[src/rtl/tick_timer.sv]
// Programmable countdown timer with one-shot and periodic modes.
// Emits a registered one-cycle tick when the countdown expires.
module tick_timer #(
  parameter int WIDTH = 20
) (
  input  logic             clock,
  input  logic             reset,
  input  logic [WIDTH-1:0] period,
  input  logic             start,
  input  logic             stop,
  input  logic             auto_reload,
  output logic [WIDTH-1:0] count,
  output logic             tick,
  output logic             busy
);

  typedef enum logic {
    IDLE = 1'b0,
    RUN  = 1'b1
  } state_t;

  state_t           r_state;
  logic [WIDTH-1:0] r_count;
  logic             r_tick;
  logic             r_start_q;

  logic w_start_edge;
  logic w_period_zero;
  logic w_expire;

  assign w_start_edge  = start & ~r_start_q;
  assign w_period_zero = (period == '0);
  // count is never 0 while running; treating <=1 as expiry also keeps it from wrapping
  assign w_expire      = (r_count <= WIDTH'(1));

  // NOTE: sequential state uses non-blocking assignments so every register
  // samples pre-edge values; every branch assigns all three regs, so no hold paths are implied.
  always_ff @(posedge clock or posedge reset) begin
    if (reset) begin
      r_state   <= IDLE;
      r_count   <= '0;
      r_tick    <= 1'b0;
      r_start_q <= 1'b0;
    end else begin
      r_start_q <= start;
      case (r_state)
        IDLE: begin
          r_tick <= 1'b0;
          if (w_start_edge && !w_period_zero) begin
            r_count <= period;
            r_state <= RUN;
          end else begin
            r_count <= '0;
            r_state <= IDLE;
          end
        end
        RUN: begin
          // stop outranks a restart, which in turn outranks expiry
          if (stop) begin
            r_count <= '0;
            r_tick  <= 1'b0;
            r_state <= IDLE;
          end else if (w_start_edge) begin
            r_tick <= 1'b0;
            if (w_period_zero) begin
              r_count <= '0;
              r_state <= IDLE;
            end else begin
              r_count <= period;
              r_state <= RUN;
            end
          end else if (w_expire) begin
            r_tick <= 1'b1;
            if (auto_reload && !w_period_zero) begin
              r_count <= period;
              r_state <= RUN;
            end else begin
              r_count <= '0;
              r_state <= IDLE;
            end
          end else begin
            r_count <= r_count - WIDTH'(1);
            r_tick  <= 1'b0;
            r_state <= RUN;
          end
        end
        default: begin
          r_count <= '0;
          r_tick  <= 1'b0;
          r_state <= IDLE;
        end
      endcase
    end
  end

  assign count = r_count;
  assign tick  = r_tick;
  assign busy  = (r_state == RUN);

endmodule

[config.mk]
export PLATFORM = asap7
export DESIGN_NAME = tick_timer
export DESIGN_NICKNAME = d
export VERILOG_FILES = /design/src/rtl/tick_timer.sv
export SDC_FILE = /design/constraint.sdc
export NUM_CORES = 1
export LEC_CHECK = 0
export ABC_AREA = 0
export BUFFER_PORTS_ARGS = -buffer_cell BUFx2_ASAP7_75t_R
export CAP_MARGIN = 0
export CORE_MARGIN = 1
export CORE_UTILIZATION = 50
export CORNER = WC
export DETAILED_ROUTE_END_ITERATION = 6
export PLACE_DENSITY = 0.88
export SYNTH_ARGS = -nofsm -noshare
export SYNTH_HDL_FRONTEND = slang
export SYNTH_SLANG_ARGS = --single-unit
[constraint.sdc]
# times in ps, capacitances in fF
create_clock -name clock -period 880 [get_ports clock]
set_input_delay 176 -clock clock [delete_from_list [all_inputs] [get_ports clock]]
set_output_delay 176 -clock clock [all_outputs]
set_load 0.5 [all_outputs]
==> results_dict.tcl, run 1 <==
set metrics [dict create \
    status "completed" \
    drive_gt1_share_pct 50.8 \
    drc 0 \
    fillers 262 \
    maxCapViolCount 0 \
    setup_viol 0 \
    power_density_mw_per_mm2 5630 \
    multiInputGateArea_um2 14.1 \
    yosysSeqAreaShare_pct 35.2 \
    final_cell_mix "51 x BUFx2, 31 x OA21x2, 24 x INVx1" \
    cts_setup_buffers 0 \
    start_util_pct 52.7 \
    clkSinkCount 23 \
    clk_pin_slew_worst_paths_ps 62 \
    worst_pin_slew_ps 229 \
    tns_ps 0 \
    final-hold-violation-count 0 \
    cpMaxStageDelayCell "DFFASRHQNx1" \
    synth-seq-cells 23 \
    hold_class "in2reg" \
    die_w_um 9.04 \
    cp.required_ps 953 \
    clk_latency_ps 73 \
    synth.avg_cell_area_um2 0.135 \
    cts_resized 0 \
    syn2layout_area_growth_pct 21.0 \
    fin_util_pct 63.8 \
    fp.dieH_um 9.04 \
    cp.arrival_ps 562 \
    drt-pass1-iter-count 2 \
    ir_worst_vdd_uv 1380 \
    wl_per_cell_um 1.88 \
    synth_cells 184 \
    diodes 0 \
    drt_wl_total_um 560 \
    path_cells "AND4x2, AND5x2, AOI21x1, AO32x1, OA21x2" \
    ys_warn_count 1 \
    ctsLongestPathBuffers 2 \
    dr.first_iter.drc_count 64 \
    p_leak_nw 323 \
    vias_per_cell 6.87 \
    fin_crit_sh_pct 55.6 \
    rsz0062_at_grt "no" \
    port_buffers 46 \
    path_class "reg2reg" \
    cts_root_buf "BUFx2" \
    dieArea_um2 81.8 \
    r2r_slack_ps 391 \
    coreArea_um2 47.0 \
    cts_tree "done" \
    final_max_slew_viol_count 0 \
    fp-row-count 25 \
    gr-total-overflow 0 \
    finalWorstSetupSlack_ps 391 \
    period_minus_slack_ps 489 \
    ant_nets 0 \
    boundaryPins 47 \
    maxSlewHeadroom_pct 28.6 \
    nets 274 \
    numCtsBuffers 3 \
    ff_latch_area_um2 8.72 \
    layout_commonest_cell "BUFx2" \
    place_congestion 0.487 \
    hpwl_um 432 \
    place_ws_ps 370 \
    htreeDepth 1 \
    fmax_ghz 2.04 \
    grt_pass1_wl_um 897 \
    syn-cell-area_um2 24.8 \
    end_kind "flip-flop" \
    worstPathMaxFanout 15 \
    vias 2048 \
    grt_usage_pct 8.90 \
    cts_hold_buf 0 \
    synth.distinct_cells 27 \
    grt_start_max_net_pins 24 \
    grt_pass1_vias 1915 \
    startpoint_type "flip-flop" \
    max_stage_delay_ps 128 \
    finClkSkew_ps 6.42 \
]
-- Yosys cell counts (all sizes together) --
library cell,count,area (µm²)
OA21,31,3.16
INV,24,1.05
DFFASRHQN,23,8.72
AND2,18,1.57
XNOR2,14,2.26
AND4,11,1.17
AND3,10,0.875
BUF,9,0.933
AO32,8,0.933
OA211,8,0.933
OR4,6,0.627
AND5,5,0.758
AO21,5,0.437
AOI21,4,0.467
AOI211,2,0.350
NAND2,2,0.175
NAND3,1,0.160
NOR2,1,0.0875
OR3,1,0.0875
TIEHI,1,0.0437
-- layer usage --
metal | wire length, µm | GRT usage, % | up-vias
M1 | - | - | 765
M2 | 175 | 19.7 | 1051
M3 | 269 | 17.7 | 200
M4 | 87 | 2.92 | 32
M5 | 27 | 3.11 | 0
M6 | 0 | 0 | 0
M7 | 0 | 0 | -
-- layout make-up --
type                    instances  share of cell area, %
tie cells                      23                   3.35
repair buffers                 47                   11.4
well taps                      50                   4.86
clock buffers                   4                  0.972
flip-flops and latches         23                   29.1
inverters                      24                   3.50
multi-input cells             127                   46.8
-- worst max-delay path, delay by kind of cell, from the launching register on --
family          cells  cell delay (ps)
simple gates        2              189
compound gates      3              170
flops               1              128
-- registers in the layout (all words and copies together) (netlist names) --
| register | cells |
|---|---|
| count | 20 |
| tick | 1 |
| busy | 1 |
| r_start_q | 1 |
-- cells by family after synthesis --
family,Yosys count,synth area share [%]
XOR/XNOR,14,9.11
AO/OA/AOI/OAI,58,25.3
buffers and inverters,33,8.00
flip-flops,23,35.2
AND/OR/NAND/NOR,55,22.2
other,1,0.176
-- report_power, final --
| group | internal, mW | switching [mW] |
|---|---|---|
| sequential | 0.0338 | 0.0126 |
| combinational | 0.0631 | 0.0479 |
| clock | 0.00362 | 0.00746 |
-- final timing paths --
| path | from | end | depth (start not counted) |
|---|---|---|---|
| worst min register to register | count[19] | count[19] | 2 |
| worst max-delay path | count[3] | count[7] | 5 |
| min in group asynchronous | reset | count[8] | 3 |
| max in group asynchronous | reset | count[16] | 3 |
| worst min-delay path | start | r_start_q | 1 |
| worst max register to register | count[3] | count[7] | 5 |
-- metrics by stage --
step	total power, mW	instance area (µm²)	hold WS, ps	std cells
2_1_floorplan	0.140	25.8	117	206
3_3_place_gp	0.156	29.7	125	294
3_5_place_dp	0.157	29.7	125	294
4_1_cts	0.168	30.0	110	298
5_1_grt	0.175	30.0	104	298
6_report	0.169	30.0	109	298
No activity file was read; power rests on OpenSTA's default activity.
==> inputs of run 2 (changes only) <==
- CORE_UTILIZATION: 50 -> 49
- PLACE_DENSITY: 0.88 -> 0.9
- clock period: 880 -> 390 ps (I/O delays scaled with it)
==> results_dict.tcl, run 2 (synthesis gave the netlist of run 1 again) <==
set metrics [dict create \
    status "complete, but fails checks" \
    violations "setup timing" \
    p_leak_nw 394 \
    finClkSkew_ps 9.58 \
    r2r_cells 6 \
    nets 321 \
    ir_worst_vdd_uv 3090 \
    clkSinkCount 23 \
    place_congestion 0.523 \
    layout_commonest_cell "BUFx2" \
    numCtsBuffers 3 \
    setup_viol 21 \
    die_w_um 9.11 \
    ctsLongestPathBuffers 2 \
    timing.rr.end "count[14]" \
    cts_tree "done" \
    coreArea_um2 49.7 \
    grt_pass1_wl_um 1000 \
    min_from "start" \
    drc 0 \
    gr-total-overflow 0 \
    cp-endpoint "count[14]" \
    grt_pass1_vias 2245 \
    wl_per_cell_um 1.82 \
    r2r_slack_ps -18 \
    final_max_slew_viol_count 0 \
    drive_gt1_share_pct 58.6 \
    port_buffers 46 \
    rsz0062_at_grt "yes" \
    hpwl_um 503 \
    final-hold-violation-count 0 \
    dieArea_um2 83.1 \
    fin_crit_sh_pct 105 \
    cp.arrival_ps 485 \
    r2r-start "count[2]" \
    final_cell_mix "88 x BUFx2, 31 x OA21x2, 24 x INVx1" \
    fin_util_pct 68.9 \
    worst_pin_slew_ps 152 \
    startpoint_type "flip-flop" \
    cp.required_ps 467 \
    ant_nets 0 \
    grt_start_max_net_pins 15 \
    fmax_ghz 2.45 \
    hold_class "in2reg" \
    hold_ws_ps 8.53 \
    htreeDepth 1 \
    end_kind "flip-flop" \
    start_util_pct 49.9 \
    cts_root_buf "BUFx2" \
    clk_latency_ps 74 \
    maxCapViolCount 0 \
    drt_wl_total_um 630 \
    power_density_mw_per_mm2 13100 \
    clk_pin_slew_worst_paths_ps 64 \
    syn2layout_area_growth_pct 37.9 \
    worstPathMaxFanout 6 \
    cts_hold_buf 0 \
    fp-row-count 26 \
    boundaryPins 47 \
    dr.first_iter.drc_count 76 \
    fillers 254 \
    fp.dieH_um 9.11 \
    total_power_uw 448 \
    largest_reg_flops 20 \
    vias 2378 \
    maxSlewHeadroom_pct 52.6 \
    startpoint "count[2]" \
    path_class "reg2reg" \
    diodes 0 \
    finalWorstSetupSlack_ps -17.7 \
    grt_usage_pct 9.79 \
    drt-pass1-iter-count 3 \
    vias_per_cell 6.85 \
    period_minus_slack_ps 408 \
]
## run 2: cell count changes in the layout (fill, tap and decap cells not counted), sizes merged
cell,delta
AND4,+1
BUF,+45
OA211,+1
## run 2: how the worst min path moves through the flow
stage / to / slack [ps] / depth (start not counted)
after detailed placement: r_start_q / 102 / 1
after CTS: r_start_q / 9 / 1
after global routing: r_start_q / 4 / 1
after floorplan: r_start_q / 59 / 0
after global placement: r_start_q / 101 / 1
final: r_start_q / 9 / 1
## run 2: report_power, final
group | total, mW | internal, mW | switching [mW]
combinational | 0.332 | 0.189 | 0.142
clock | 0.0248 | 0.00816 | 0.0167
sequential | 0.0915 | 0.0764 | 0.0151
## run 2: per-layer routing
metal	routed length [µm]	track usage, %	share of wire [%]	vias to the layer above
M1	-	-	-	865
M5	28	3.06	4.4	0
M3	325	20.9	52	229
M7	0	0	0	-
M6	0	0	0	0
M2	180	20.4	29	1250
M4	95	3.03	15	34
## run 2: cell type report
class	instances	area, µm²	area share [%]
multi-input combinational	129	14.5	42.4
tie	23	1.01	2.94
clock buffer	4	0.292	0.853
timing repair buffer	92	7.12	20.8
sequential	23	8.72	25.5
inverter	24	1.05	3.07
tap	52	1.52	4.43
## run 2: critical path, cell delays in order, from the launching register on
cell and delay [ps]:
DFFASRHQNx1 104, AND4x2 77, BUFx6f 39, AND4x1 47, XNOR2x2 58, OA211x2 49, OA21x2 37
## run 2: through the flow
step,setup slack [ps],TNS [ps],std cells,area (µm²)
floorplan,-32.4,-286,206,25.8
global placement,-17.9,-209,339,33.1
detailed placement,-19.9,-254,339,33.1
CTS,-14.8,-131,347,34.0
global route,-24.7,-338,347,34.2
finish,-17.7,-191,347,34.2
## run 2: timing repair
item,in CTS,in global routing
gates cloned,2,0
pin swaps,14,5
setup endpoints to repair,18,22
gates resized for setup,4,3
hold endpoints to repair,0,0
setup buffers,2,0
==> inputs of run 3 (changes only) <==
- CORE_UTILIZATION: 49 -> 50
- PLACE_DENSITY: 0.9 -> 0.88
- clock period: 390 -> 520 ps (I/O delays scaled with it)
==> results_dict.tcl, run 3 (synthesis gave the netlist of run 1 again) <==
set metrics [dict create \
    status "completed" \
    grt_usage_pct 8.59 \
    diodes 0 \
    ctsLongestPathBuffers 2 \
    maxCapViolCount 0 \
    layout_commonest_cell "BUFx2" \
    coreArea_um2 47.0 \
    power_density_mw_per_mm2 9420 \
    p_leak_nw 326 \
    cts_resized 0 \
    final-hold-violation-count 0 \
    cts_hold_buf 0 \
    fin_cells 300 \
    fin_crit_sh_pct 89.8 \
    start_util_pct 52.7 \
    gr-total-overflow 0 \
    fp-row-count 25 \
    place_ws_ps 66.5 \
    max_stage_delay_ps 116 \
    grt_pass1_vias 1900 \
    path_class "reg2reg" \
    ir_worst_vdd_uv 2870 \
    path_buf_inv 0 \
    cts_tree "done" \
    hold_class "in2reg" \
    cts_setup_buffers 0 \
    total_power_uw 284 \
    cp.required_ps 591 \
    numCtsBuffers 3 \
    clk_pin_slew_worst_paths_ps 59 \
    stdcell_area_um2 30.2 \
    dr.first_iter.drc_count 33 \
    die_w_um 9.04 \
    final_max_slew_viol_count 0 \
    tns_ps 0 \
    grt_pass1_wl_um 873 \
    maxSlewHeadroom_pct 28.8 \
    vias_per_cell 7.00 \
    fp.dieH_um 9.04 \
    drc 0 \
    drt_wl_total_um 554 \
    nets 276 \
    period_minus_slack_ps 467 \
    setup_viol 0 \
    clk_latency_ps 72 \
    final_cell_mix "53 x BUFx2, 31 x OA21x2, 24 x INVx1" \
    htreeDepth 1 \
    wl_per_cell_um 1.85 \
    startpoint_type "flip-flop" \
    critPathTopFamily "simple AND/OR/NAND/NOR gates" \
    drt-pass1-iter-count 4 \
    fmax_ghz 2.14 \
    finClkSkew_ps 6.97 \
    dpl_cell_area_um2 29.9 \
    drive_gt1_share_pct 51.2 \
    syn2layout_area_growth_pct 21.6 \
    cpMaxStageDelayCell "DFFASRHQNx1" \
    largest_reg_flops 20 \
    vias 2100 \
    place_congestion 0.485 \
    worstPathMaxFanout 15 \
    hpwl_um 422 \
    boundaryPins 47 \
    ant_nets 0 \
    path_cells "AND4x2, AND5x2, AOI21x1, AO32x1, OA21x2" \
    port_buffers 46 \
    rsz0062_at_grt "no" \
    clkSinkCount 23 \
    dieArea_um2 81.8 \
    end_kind "flip-flop" \
    cp.arrival_ps 539 \
    worst_pin_slew_ps 228 \
    grt_start_max_net_pins 22 \
    cts_root_buf "BUFx2" \
    dp_cells 296 \
    finalWorstSetupSlack_ps 52.9 \
]
==> run 3: cell types whose count changed in the layout (fill, tap and decap cells not counted), sizes merged <==
cell   delta
BUF      -43
AND4      -1
OA211     -1
==> run 3: layout make-up <==
type / instances / area (µm²)
Fill cell: 291 / 16.9
Multi-Input combinational cell: 127 / 14.1
Sequential cell: 23 / 8.72
Timing Repair Buffer: 49 / 3.57
Tap cell: 50 / 1.46
Inverter: 24 / 1.05
Tie cell: 23 / 1.01
Clock buffer: 4 / 0.292
==> run 3: through the flow <==
step | util [%] | hold WS, ps
2_1_floorplan | - | 85.1
3_3_place_gp | 63.5 | 125
3_5_place_dp | 63.5 | 127
4_1_cts | 64.1 | 39.3
5_1_grt | 64.1 | 34.8
6_report | 64.1 | 40.2
==> run 3: final timing paths <==
path | startpoint | endpoint | slack, ps | cells after the start
worst max-delay path | count[2] | count[13] | 53 | 5
worst min-delay path | start | r_start_q | 40 | 1
worst max register to register | count[2] | count[13] | 53 | 5
worst min register to register | count[19] | count[19] | 126 | 2
max in group asynchronous | reset | count[18] | 334 | 3
min in group asynchronous | reset | count[9] | 55 | 2
==> run 3: power by group <==
group | internal (mW) | leakage, nW | switching [mW] | total (mW)
Combinational | 0.108 | 274 | 0.0810 | 0.189
Clock | 0.00612 | 3.77 | 0.0121 | 0.0182
Sequential | 0.0572 | 47.5 | 0.0196 | 0.0769
==> run 3: layer usage <==
metal	wire [µm]	GRT usage, %	vias up
M1	-	-	769
M7	0	0	-
M3	265	16.9	197
M4	81	2.50	28
M5	22	3.05	0
M6	0	0	0
M2	184	19.5	1106
